--- src/rtl/anton_neopixel_multi_stream.sv ---
// Multi-channel NeoPixel frame streamer: fetches one pixel word per channel
// and serialises all channels in lockstep, followed by a sync-low gap.
module anton_neopixel_multi_stream #(
  parameter int CHANNELS    = 4,
  parameter int PIXEL_MAX   = 255,
  parameter int RESET_DELAY = 400,
  localparam int AW = $clog2(PIXEL_MAX + 1)
) (
  input  logic                  clk6_4mhz,
  input  logic                  resetN,
  input  logic                  start,
  input  logic                  stop,
  input  logic                  loop,
  input  logic                  mode32,
  input  logic [AW-1:0]         pixelCount,
  output logic                  pixReq,
  output logic [AW-1:0]         pixAddr,
  input  logic                  pixAck,
  input  logic [CHANNELS*32-1:0] pixData,
  output logic [CHANNELS-1:0]   neoData,
  output logic                  busy,
  output logic                  frameDone,
  output logic                  underrun,
  input  logic                  clearUnderrun
);

  localparam int SW = (RESET_DELAY > 1) ? $clog2(RESET_DELAY) : 1;

  typedef enum logic [1:0] {IDLE, FETCH, STREAM, SYNC} state_t;

  state_t        state;
  logic [AW-1:0] last;
  logic [AW-1:0] pix;
  logic          m32;
  logic          stop_pend;
  logic          nxt_valid;
  logic [2:0]    phase;
  logic [4:0]    bitn;
  logic [SW-1:0] sync_cnt;
  logic [31:0]   shift [CHANNELS];
  logic [31:0]   nxt   [CHANNELS];

  logic bit_last;
  logic pix_first;
  logic pix_end;
  logic sync_end;
  logic ack;

  // Pixels are kept MSB-aligned so bit 31 is always the bit on the wire.
  function automatic logic [31:0] align(input logic [31:0] d, input logic m);
    return m ? d : {d[23:0], 8'h00};
  endfunction

  assign bit_last  = bitn == (m32 ? 5'd31 : 5'd23);
  assign pix_first = (state == STREAM) && (phase == 3'd0) && (bitn == 5'd0);
  assign pix_end   = (state == STREAM) && (phase == 3'd7) && bit_last;
  assign sync_end  = (state == SYNC) && (sync_cnt == SW'(RESET_DELAY - 1));
  assign ack       = pixReq && pixAck;
  assign busy      = state != IDLE;
  assign frameDone = sync_end;

  always_comb begin
    neoData = '0;
    for (int c = 0; c < CHANNELS; c++) begin
      neoData[c] = (state == STREAM) &&
                   (phase < (shift[c][31] ? 3'd5 : 3'd2));
    end
  end

  always_ff @(posedge clk6_4mhz or negedge resetN) begin
    if (!resetN) begin
      state     <= IDLE;
      pixReq    <= 1'b0;
      pixAddr   <= '0;
      last      <= '0;
      pix       <= '0;
      m32       <= 1'b0;
      stop_pend <= 1'b0;
      nxt_valid <= 1'b0;
      underrun  <= 1'b0;
      phase     <= '0;
      bitn      <= '0;
      sync_cnt  <= '0;
      for (int c = 0; c < CHANNELS; c++) begin
        shift[c] <= '0;
        nxt[c]   <= '0;
      end
    end else begin
      if (ack) pixReq <= 1'b0;
      if (stop && state != IDLE) stop_pend <= 1'b1;
      if (clearUnderrun) underrun <= 1'b0;

      unique case (state)
        IDLE: begin
          if (start) begin
            state     <= FETCH;
            pixReq    <= 1'b1;
            pixAddr   <= '0;
            m32       <= mode32;
            last      <= pixelCount;
            stop_pend <= 1'b0;
            nxt_valid <= 1'b0;
          end
        end
        FETCH: begin
          if (ack) begin
            state <= STREAM;
            phase <= '0;
            bitn  <= '0;
            pix   <= '0;
            for (int c = 0; c < CHANNELS; c++)
              shift[c] <= align(pixData[32*c +: 32], m32);
          end
        end
        STREAM: begin
          if (ack) begin
            nxt_valid <= 1'b1;
            for (int c = 0; c < CHANNELS; c++)
              nxt[c] <= align(pixData[32*c +: 32], m32);
          end
          if (pix_first && pix != last) begin
            pixReq  <= 1'b1;
            pixAddr <= pix + AW'(1);
          end
          if (pix_end) begin
            phase <= '0;
            bitn  <= '0;
            if (pix == last) begin
              state    <= SYNC;
              sync_cnt <= '0;
            end else if (nxt_valid) begin
              nxt_valid <= 1'b0;
              pix       <= pix + AW'(1);
              for (int c = 0; c < CHANNELS; c++)
                shift[c] <= nxt[c];
            end else begin
              underrun <= 1'b1;
              state    <= SYNC;
              sync_cnt <= '0;
            end
          end else begin
            phase <= phase + 3'd1;
            if (phase == 3'd7) begin
              bitn <= bitn + 5'd1;
              for (int c = 0; c < CHANNELS; c++)
                shift[c] <= {shift[c][30:0], 1'b0};
            end
          end
        end
        SYNC: begin
          sync_cnt <= sync_cnt + SW'(1);
          if (sync_end) begin
            stop_pend <= 1'b0;
            nxt_valid <= 1'b0;
            if (loop && !(stop_pend || stop)) begin
              state   <= FETCH;
              pixReq  <= 1'b1;
              pixAddr <= '0;
            end else begin
              state <= IDLE;
            end
          end
        end
      endcase
    end
  end

endmodule

--- config.mk ---
export PLATFORM = asap7
export DESIGN_NAME = anton_neopixel_multi_stream
export DESIGN_NICKNAME = d
export VERILOG_FILES = /design/src/rtl/anton_neopixel_multi_stream.sv
export SDC_FILE = /design/constraint.sdc
export NUM_CORES = 1
export LEC_CHECK = 0
export BUFFER_PORTS_ARGS = -buffer_cell BUFx2_ASAP7_75t_R
export CAP_MARGIN = 20
export CORE_UTILIZATION = 60
export CORNER = BC
export DETAILED_ROUTE_END_ITERATION = 10
export HOLD_SLACK_MARGIN = 15.0
export PLACE_DENSITY = 0.92
export SYNTH_ARGS = -nofsm -noshare
export SYNTH_HDL_FRONTEND = slang
export SYNTH_SLANG_ARGS = --single-unit
--- constraint.sdc ---
# times in ps, capacitances in fF
create_clock -name clk6_4mhz -period 410 [get_ports clk6_4mhz]
set_clock_uncertainty 20 [all_clocks]
set_input_delay 61.5 -clock clk6_4mhz [delete_from_list [all_inputs] [get_ports clk6_4mhz]]
set_output_delay 61.5 -clock clk6_4mhz [all_outputs]
set_load 1 [all_outputs]
# After elaboration in Yosys (flattened, before gate mapping)
# Cells that the tools add are included.
classes:
  n_lt_le_gt_ge: 4
  n_eq_ne: 20
  n_addsub: 4
  n_reduce_logical: 32
  n_mux: 66
ops:
  columns: ["operator", "n"]
  rows:
  - ["$mux W128", 5]
  - ["$pmux W128 S2", 1]
  - ["$mux W32", 4]
  - ["$mux W8", 8]
  - ["$mux W9", 3]
  - ["$pmux W8 S3", 1]
  - ["$mux W1", 20]
  - ["$reduce_and A5 Y1", 4]
  - ["$mux W3", 6]
  - ["$pmux W9 S2", 1]
  - ["$pmux W8 S2", 1]
  - ["$mux W5", 3]
  - ["$logic_and A1 B1 Y1", 13]
  - ["$lt A3 B3 Y1", 4]
  - ["$mux W2", 6]
  - ["$ne A2 B2 Y1 const B", 6]
  - ["$pmux W5 S2", 1]
  - ["$add A9 B1 Y9 const B", 1]
  - ["$eq A9 B9 Y1 const B", 1]
  - ["$ne A3 B3 Y1 const B", 3]
  - ["$reduce_and A3 Y1", 3]
  - ["$add A8 B1 Y8 const B", 1]
  - ["$eq A8 B8 Y1", 1]
  - ["$ne A8 B8 Y1", 1]
  - ["other kinds (21)", 28]
word_totals:
  output_inout_bits: 16
  regBits: 304
  input_bits: 144

# Depth between registers and ports, before layout
# Gate-level depths: netlist of the first run.
depth:
  word_depth: 6
  ltp_mapped: 10
  depth_no_buf: 6

# Worst setup path before layout of the first run
# No wires, ideal clock.
synth_path:
  kind: "flip-flop to flip-flop"
  startpoint: "register sync_cnt[0]"
  endpoint: "register pixAddr[0]"
  required_time_ps: 384.2
  path_buffers: 1
  stages_incl_launch_ff: 8
  setup_ps: 5.8
  arrival_ps: 234.1
  slack_ps: 150.1
  path_cell_list: "DFFASRHQNx1 BUFx6f OR4x2 OR5x1 OR5x1 AOI21x1 OAI21x1 AO32x1"
synth_between:
  elab_chain_len: 4
synth_lines:
  columns: ["item", "line", "source"]
  rows:
  - ["from (decl)", "39", "logic [SW-1:0] sync_cnt;"]
  - ["from (signal assigned)", "151", "sync_cnt <= sync_cnt + SW'(1);"]
  - ["$eq A9 B9 Y1", "57", "assign sync_end = (state == SYNC) && (sync_cnt == SW'(RESET_DELAY - 1));"]
  - ["$logic_and A1 B1 Y1", "57", null]
  - ["$ne A2 B2 Y1 (no source line)", null, null]
  - ["$reduce_and A5 Y1 (no source line)", null, null]
  - ["to (signal assigned)", "123", "pixAddr <= pix + AW'(1);"]
  - ["to (decl)", "17", "output logic [AW-1:0] pixAddr,"]
# Every way passes these cells.
# A chain may end at the register's enable or synchronous reset.

# Worst setup path after layout of the first run
layout_path:
  startpoint: "register state[1]"
  endpoint: "output neoData[1]"
layout_between:
  elab_chain_len: 2
layout_lines:
  columns: ["item", "line", "source"]
  rows:
  - ["from (decl)", "31", "state_t state;"]
  - ["from (signal assigned)", "72", "state <= IDLE;"]
  - ["from (signal assigned)", "96", "state <= FETCH;"]
  - ["from (signal assigned)", "107", "state <= STREAM;"]
  - ["$eq A2 B2 Y1", "65", "neoData[c] = (state == STREAM) &&"]
  - ["$logic_and A1 B1 Y1", "65", null]
  - ["to (decl)", "20", "output logic [CHANNELS-1:0] neoData,"]
# Every way passes these cells.

==> impl_metrics.yaml, run 1 <==
yosys:
  synth_top_area_share_pct: 43.79
  ys_seq_elements: 304
  synth_area_per_cell_um2: 0.1376
  synthCells: 1912
  ys_seq_area_share_pct: 43.79
  yosysTopAreaCell: "DFFASRHQNx1"
  synthTopCellsByArea: "DFFASRHQNx1 (44%), AOI21x1 (10%), OA211x2 (8.8%)"
  synth_warnings: 1
  synth.lib_cells_used.distinct: 31
  async_flop_share_pct: 100.0
  synthesis.area_um2: 263.2
  ys.flop_type: "DFFASRHQNx1"
cells_and_area:
  layout.nets: 2813
  drive_gt1_share_pct: 37.44
  syn2layout_area_growth_pct: 22.58
  fin_cells: 2846
  n_antenna_cell: 0
  layout_common_cells: "BUFx2 (574), DFFASRHQNx1 (304), TIEHIx1 (304)"
  final_common_cell: "BUFx2"
route:
  num_vias: 22455
  ant_nets: 0
  avgRoutedWirePerCell_um: 2.272
  dr.pass1.iters: 5
  drt_iter0_drc: 746
  wl_mm: 6.465
  drc: 0
  via_per_inst: 7.890
timing:
  fin_tns_setup_ps: 0
  hold_viol: 0
  finalCritPeriodShare_pct: 96.17
  maxSlewViolCount: 37
  worstMarginPinSlew_ps: 353.9
  fmax_mhz: 2536
  timing.slew.headroom_pct: -10.59
  setup_violations: 0
  rsz0062_at_grt: "no"
  min_period_ps: 394.3
floorplanning:
  rows: 77
  dieArea_um2: 526.3
  start_util_pct: 60.57
  core_area_um2: 434.5
  io_pins: 160
  die_y_um: 22.94
  die_w_um: 22.94
clock_network:
  h-tree-depth: 2
  clk_pin_slew_ps: 12
  cts_resized: 0
  cts_sinks: 304
  postCtsSetupBuffers: 0
  clkLatencyLatePin_ps: 74
  cts_tree: "done"
  cts_buffers: 37
  clk_path_buf_depth: 3
  cts_root_buf: "BUFx4"
  ctsHoldBuffers: 401
status:
  outcome: "finished with violations"
  violations: "max-slew violations"
setup_path:
  ff2ff_setup_slack_ps: 29
  path_class: "reg2out"
  setup.worst_path.start_class: "flip-flop"
  critPathCaptureType: "output port"
  r2r_end: "shift[35]"
  critPathMaxFanout: 86
  reg2regPathDepth: 6
  reg2reg_from: "state[1]"
  cp_data_required_time_ps: 329
  worstPathArrival_ps: 313
place:
  post-place-cells: 2380
  gp_congestion: 0.5677
  port_buffers: 159
  place_hpwl_mm: 3.856
global_routing:
  grt_pass1_wl_mm: 10.40
  grt_max_degree: 146
  grt_remaining_overflow: 0
  grtUsageTotal_pct: 14.71
  grt_pass1_vias: 20912
worst_hold_path:
  holdPathEnd: "nxt[37]"
  worstHoldPathCells: 1
  hold_class: "reg2reg"
  worstHoldStart: "nxt[37]"
job:
  cap_violations: 0
pwr:
  powerDensity_mw_per_mm2: 6307
  p_leak_nw: 211.4
  vdd_ir_drop_max_mv: 3.009
-- power by group --
group          switching [mW]  leakage, nW  internal [mW]  total (mW)
Clock                   0.416         7.81          0.555       0.971
Sequential                  0         37.7          0.884       0.884
Combinational           0.102          166         0.0771       0.179
-- per-layer routing --
| layer | track usage, % | wire length [um] | share of wire, % | up-vias |
|---|---|---|---|---|
| M2 | 33.52 | 1933 | 30 | 12224 |
| M1 | - | - | - | 7916 |
| M5 | 3.179 | 181 | 2.8 | 0 |
| M3 | 32.22 | 3446 | 53 | 2129 |
| M7 | 0 | 0 | 0 | - |
| M4 | 2.750 | 904 | 14 | 186 |
| M6 | 0 | 0 | 0 | 0 |
-- worst max path at each step --
| stage | depth (start not counted) | slack, ps | startpoint | to |
|---|---|---|---|---|
| floorplan | 7 | 150 | sync_cnt[0] | pixAddr[0] |
| global placement | 7 | 76 | state[0] | shift[89] |
| detailed placement | 7 | 69 | state[0] | shift[89] |
| CTS | 5 | 30 | state[1] | neoData[0] |
| global route | 5 | 11 | state[1] | neoData[3] |
| finish | 5 | 16 | state[1] | neoData[1] |
-- synthesized netlist by cell type (all sizes together), types with 4 or more instances --
cell type  instances
OR3              218
DFFASRHQN        304
AOI21            228
BUF              182
INV              159
OR4                7
OR5                6
XOR2               5
NOR2              21
AOI22              5
OA211            199
AO32               4
OR2                5
AO221              6
AND2             102
NAND2            116
OA21              23
AND3             208
OAI21             38
AND4              35
AO21              27
XNOR2              8
-- through the flow --
| stage | total power, mW | hold slack (ps) | utilization, % | area, um^2 | setup slack (ps) |
|---|---|---|---|---|---|
| 5_1_grt | 2.074 | 15.53 | 74.24 | 322.6 | 11.24 |
| 4_1_cts | 2.024 | 15.14 | 74.19 | 322.3 | 30.17 |
| 3_3_place_gp | 1.015 | 17.05 | 65.33 | 283.9 | 76.43 |
| 2_1_floorplan | 0.9442 | 16.19 | - | 276.4 | 150.1 |
| 6_report | 2.034 | 17.56 | 74.24 | 322.6 | 15.71 |
| 3_5_place_dp | 1.016 | 17.46 | 65.33 | 283.9 | 69.46 |
-- registers in the layout, indices dropped and copies added (netlist names) --
signal,cells
bitn,5
last,8
m32,1
nxt,128
nxt_valid,1
phase,3
pix,8
pixAddr,8
pixReq,1
shift,128
state,2
stop_pend,1
sync_cnt,9
underrun,1
-- logic make-up (layout without fill, tap and decap cells) --
family	Yosys count	after routing	synth area share, %
AOI/OAI and AO/OA	532	532	23.30
xor gates and xnor gates	13	13	0.7923
buffers and inverters	341	818	7.757
DFF	304	304	43.79
other	1	304	0.01662
and+or+nand+nor	721	721	24.34
-- area by class of cell --
cell class	count	area [um^2]
Multi-Input combinational cell	1266	127.7
Sequential cell	304	115.2
Fill cell	1967	111.9
Timing Repair Buffer	597	45.61
Tie cell	304	13.30
Clock buffer	60	9.083
Inverter	159	6.969
Tap cell	154	4.491
Clock inverter	2	0.1750
-- critical path, cell delays in order, from the launching register on --
cell         delay, ps
DFFASRHQNx1         63
INVx1               30
NAND2x2             29
BUFx6f              35
NOR2x1              26
BUFx2               20
Power figures use the tool's default switching activity.
==> run 2, diff against run 1 <==
--- a/config.mk
+++ b/config.mk
@@ -12,6 +12,7 @@
 export DETAILED_ROUTE_END_ITERATION = 10
 export HOLD_SLACK_MARGIN = 15.0
 export PLACE_DENSITY = 0.92
+export REMOVE_ABC_BUFFERS = 1
 export SYNTH_ARGS = -nofsm -noshare
 export SYNTH_HDL_FRONTEND = slang
 export SYNTH_SLANG_ARGS = --single-unit
==> run 2 against run 1 <==
- flip-flop and latch count unchanged
- hold slack improved by 0.23 ps
- maximum frequency up 1.2%
- highest routed layer is now M7
- final cell count rose by 1.2%
- design area up 0.65%
- the flow still finishes with violations (max-slew violations)
- critical endpoint is now shift[64]
==> impl_metrics.yaml, run 2 (same netlist as run 1, synthesis figures left out) <==
clock_network:
  postCtsSetupBuffers: 0
  cts_buffers: 36
  clk_pin_slew_ps: 13
  cts_resized: 0
  ctsHoldBuffers: 426
  h-tree-depth: 2
  clk_path_buf_depth: 3
  clkLatencyLatePin_ps: 75
  cts_tree: "done"
  cts_root_buf: "BUFx4"
  cts_sinks: 304
route:
  wl_mm: 6.701
  num_vias: 22700
  ant_nets: 0
  dr.pass1.iters: 4
  drt_iter0_drc: 788
  drc: 0
  m2_length_mm: 1.874
  wl_m4_um: 977
  dr_wl_m3_mm: 3.542
  via_per_inst: 7.885
  avgRoutedWirePerCell_um: 2.328
global_routing:
  grt_remaining_overflow: 0
  grt_max_degree: 148
  grt_pass1_vias: 21124
  grtUsageTotal_pct: 15.14
  grt_pass1_wl_mm: 10.66
setup_path:
  cp_data_required_time_ps: 446
  critPathCaptureType: "flip-flop"
  worst-path-buf-inv: 3
  critPathMaxStageDelay_ps: 51
  path_cells: "BUFx3 -> INVx1 -> AND2x4 -> BUFx6f -> NOR2x1 -> AO221x1 -> OA21x2"
  critPathMaxFanout: 147
  worstPathArrival_ps: 426
  cp_top_family: "simple AND/OR/NAND/NOR gates"
  ff2ff_setup_slack_ps: 20
  crit_path_top_delay_cell: "NOR2x1"
  path_class: "reg2reg"
  setup.worst_path.start_class: "flip-flop"
timing:
  fmax_mhz: 2567
  maxSlewViolCount: 102
  min_period_ps: 389.5
  setup_violations: 0
  timing.slew.headroom_pct: -34.13
  rsz0062_at_grt: "no"
  finalCritPeriodShare_pct: 95.01
  fin_tns_setup_ps: 0
  hold_viol: 0
  worstMarginPinSlew_ps: 429.2
pwr:
  p_leak_nw: 213.5
  vdd_ir_drop_max_mv: 3.957
  power.total_mw: 2.002
  powerDensity_mw_per_mm2: 6166
cells_and_area:
  syn2layout_area_growth_pct: 23.38
  finalInstanceArea_um2: 324.7
  layout.nets: 2847
  n_antenna_cell: 0
  regArea_um2: 115.2
  nFillCells: 1732
  drive_gt1_share_pct: 38.20
  layout_common_cells: "BUFx2 (601), DFFASRHQNx1 (304), TIEHIx1 (304)"
  reg.largest.list: "nxt (128), shift (128), sync_cnt (9)"
  fin_cells: 2879
  multi_input_area_um2: 127.7
  fin_util_pct: 74.73
  final_common_cell: "BUFx2"
floorplanning:
  io_pins: 160
  core_area_um2: 434.5
  start_util_pct: 60.57
  die_w_um: 22.94
  rows: 77
  die_y_um: 22.94
  dieArea_um2: 526.3
place:
  place_hpwl_mm: 3.733
  port_buffers: 159
  placed_area_um2: 284.0
  gp_congestion: 0.5680
  post-place-cells: 2386
job:
  cap_violations: 0
status:
  outcome: "finished with violations"
  violations: "max-slew violations"
worst_hold_path:
  hold_class: "reg2reg"
-- run 2: cell types whose count changed in the layout (fill, tap and decap cells not counted), sizes merged --
cell  before  now
INV      161  162
BUF      657  689
-- run 2: metal layers --
metal  track usage (%)  up-vias  share of wire, %
M1                   -     7983                 -
M2               33.19    11987                28
M3               33.02     2434                53
M4               2.940      292                15
M5               4.681        2               4.5
M6             0.01175        2                 0
M7             0.06384        -             0.030
-- run 2: report_power, final --
| part | switching (mW) | leakage (nW) | internal (mW) |
|---|---|---|---|
| logic | 0.103 | 168 | 0.0782 |
| clock network | 0.411 | 7.40 | 0.526 |
| registers | 0 | 37.7 | 0.884 |
| total | 0.513 | 213 | 1.49 |
-- run 2: area by class of cell --
type | instances | area share, %
Multi-Input combinational cell | 1266 | 39.33
Clock inverter | 3 | 0.06736
Sequential cell | 304 | 35.49
Clock buffer | 57 | 2.650
Tap cell | 154 | 1.383
Timing Repair Buffer | 632 | 14.83
Tie cell | 304 | 4.096
Inverter | 159 | 2.147
-- run 2: through the flow --
step / worst slack (ps) / hold slack, ps
6_report: 20.47 / 17.79
2_1_floorplan: -1389 / 16.19
3_3_place_gp: 99.48 / 17.00
3_5_place_dp: 93.66 / 17.40
4_1_cts: 36.65 / 15.10
5_1_grt: 22.91 / 15.41
-- run 2: final timing paths --
check	endpoint	start	depth (start not counted)
setup reg to reg	shift[64]	state[1]	7
setup / recovery	shift[64]	state[1]	7
max in group asynchronous	underrun	resetN	7
min in group asynchronous	nxt[31]	resetN	6
hold / removal	nxt[4]	nxt[4]	1
hold reg to reg	nxt[4]	nxt[4]	1
==> run 3, diff against run 2 <==
==> constraint.sdc (replaced) <==
# times in ps, capacitances in fF
create_clock -name clk6_4mhz -period 480 [get_ports clk6_4mhz]
set_clock_uncertainty 20 [all_clocks]
set_input_delay 72 -clock clk6_4mhz [delete_from_list [all_inputs] [get_ports clk6_4mhz]]
set_output_delay 72 -clock clk6_4mhz [all_outputs]
set_load 1 [all_outputs]
==> run 3 against run 2 <==
- the run still ends with max-slew violations unresolved
- register-to-register slack better by 34 ps
- sequential power is 15% lower
- flip-flop and latch count stayed put
- total power is 12% lower
- setup slack better by 25 ps
- clock-buffer cell count is 3 higher
- clock power is 8.1% lower
- non-clock buffer count is 163 lower
- combinational power is 24% lower
- global-route usage is 0.95 points lower
- critical path type is now reg2out
==> impl_metrics.yaml, run 3 (same netlist as run 1, synthesis figures left out) <==
timing:
  min_period_ps: 434.5
  fmax_mhz: 2301
  timing.slew.headroom_pct: -24.07
  finalCritPeriodShare_pct: 90.53
  hold_viol: 0
  setup_violations: 0
  maxSlewViolCount: 92
  setup_slack_ps: 45.47
  worstMarginPinSlew_ps: 397.0
  rsz0062_at_grt: "no"
setup_path:
  reg2regPathDepth: 6
  ff2ff_setup_slack_ps: 54
  path_class: "reg2out"
  reg2reg_from: "state[1]"
  critPathCaptureType: "output port"
  cp-startpoint: "state[1]"
  cp_data_required_time_ps: 388
  worstPathArrival_ps: 343
  r2r_end: "shift[50]"
  endpoint: "neoData[1]"
  setup.worst_path.start_class: "flip-flop"
  critPathMaxFanout: 167
clock_network:
  clk_pin_slew_ps: 12
  h-tree-depth: 2
  cts_tree: "done"
  cts_root_buf: "BUFx4"
  clkLatencyLatePin_ps: 75
  cts_buffers: 36
  postCtsSetupBuffers: 0
  cts_resized: 0
  ctsHoldBuffers: 281
  clk_path_buf_depth: 3
  cts_sinks: 304
cells_and_area:
  layout_common_cells: "BUFx2 (449), DFFASRHQNx1 (304), TIEHIx1 (304)"
  fin_util_pct: 72.17
  n_antenna_cell: 0
  drive_gt1_share_pct: 34.27
  nFillCells: 1903
  layout.nets: 2684
  reg.largest.list: "nxt (128), shift (128), sync_cnt (9)"
  final_common_cell: "BUFx2"
  syn2layout_area_growth_pct: 19.15
pwr:
  power_frac_comb_pct: 7.8
  powerDensity_mw_per_mm2: 5588
  p_int_mw: 1.323
  clkPwrFrac_pct: 49.1
  p_sw_share_pct: 24.49
  switchingPower_mw: 0.4291
  vdd_ir_drop_max_mv: 3.761
  p_leak_nw: 203.3
  p_seq_share_pct: 43.0
place:
  gp_congestion: 0.5737
  dp_worst_setup_slack_ps: 123.8
  place_hpwl_mm: 3.664
  port_buffers: 159
route:
  dr.pass1.iters: 4
  dr_wl_m3_mm: 3.326
  num_vias: 21709
  drc: 0
  wl_mm: 6.294
  via_per_inst: 7.993
  ant_nets: 0
  wl_m4_um: 915
  drt_iter0_drc: 708
  highest_layer: "M5"
  avgRoutedWirePerCell_um: 2.317
  m2_length_mm: 1.798
worst_hold_path:
  hold_class: "reg2reg"
floorplanning:
  die_y_um: 22.94
  start_util_pct: 60.57
  rows: 77
  die_w_um: 22.94
  dieArea_um2: 526.3
  io_pins: 160
  core_area_um2: 434.5
status:
  outcome: "finished with violations"
  violations: "max-slew violations"
global_routing:
  grt_pass1_wl_mm: 10.05
  grt_max_degree: 168
  grtUsageTotal_pct: 14.19
  grt_pass1_vias: 20181
  grt_remaining_overflow: 0
job:
  cap_violations: 0
-- run 3: how the worst min path moves through the flow --
stage	depth (start not counted)	endpoint	start
floorplan	1	nxt[100]	nxt[100]
global placement	1	nxt[70]	nxt[70]
detailed placement	1	nxt[4]	nxt[4]
CTS	5	nxt[52]	pixData[76]
global route	5	nxt[78]	pixData[46]
finish	1	nxt[4]	nxt[4]
-- run 3: stage by stage --
stage / TNS, ps / power, mW / instances / hold WS (ps) / instance area, um^2
2_1_floorplan: -225495 / 0.8065 / 2033 / 16.19 / 263.0
3_3_place_gp: 0 / 0.8658 / 2371 / 17.02 / 282.8
3_5_place_dp: 0 / 0.8665 / 2371 / 17.36 / 282.8
4_1_cts: 0 / 1.747 / 2712 / 15.18 / 313.0
5_1_grt: 0 / 1.790 / 2716 / 15.03 / 313.5
6_report: 0 / 1.752 / 2716 / 17.57 / 313.5
-- run 3: final cells by class --
type	instances	area (um^2)	share of cell area (%)
Tap cell	154	4.491	1.432
Sequential cell	304	115.2	36.75
Tie cell	304	13.30	4.241
Inverter	159	6.969	2.223
Timing Repair Buffer	469	36.10	11.51
Multi-Input combinational cell	1266	127.7	40.73
Clock buffer	60	9.739	3.106
-- run 3: power by group through the flow --
stage | clock network (mW) | registers, mW | logic (mW)
global route | 0.892 | 0.754 | 0.144
floorplan | 0 | 0.772 | 0.0347
CTS | 0.860 | 0.755 | 0.132
detailed placement | 0 | 0.772 | 0.0945
finish | 0.861 | 0.754 | 0.137
global placement | 0 | 0.772 | 0.0938
-- run 3: critical path, stage by stage, from the launching register on --
cell and delay, ps:
DFFASRHQNx1 78, INVx1 35, NAND2x2 16, BUFx6f 45, NOR2x1 30, BUFx2 22
-- run 3: routing by layer --
metal / track usage (%) / up-vias
M3: 31.05 / 2227
M2: 31.77 / 11552
M7: 0 / -
M6: 0 / 0
M4: 2.421 / 273
M1: - / 7657
M5: 3.907 / 0
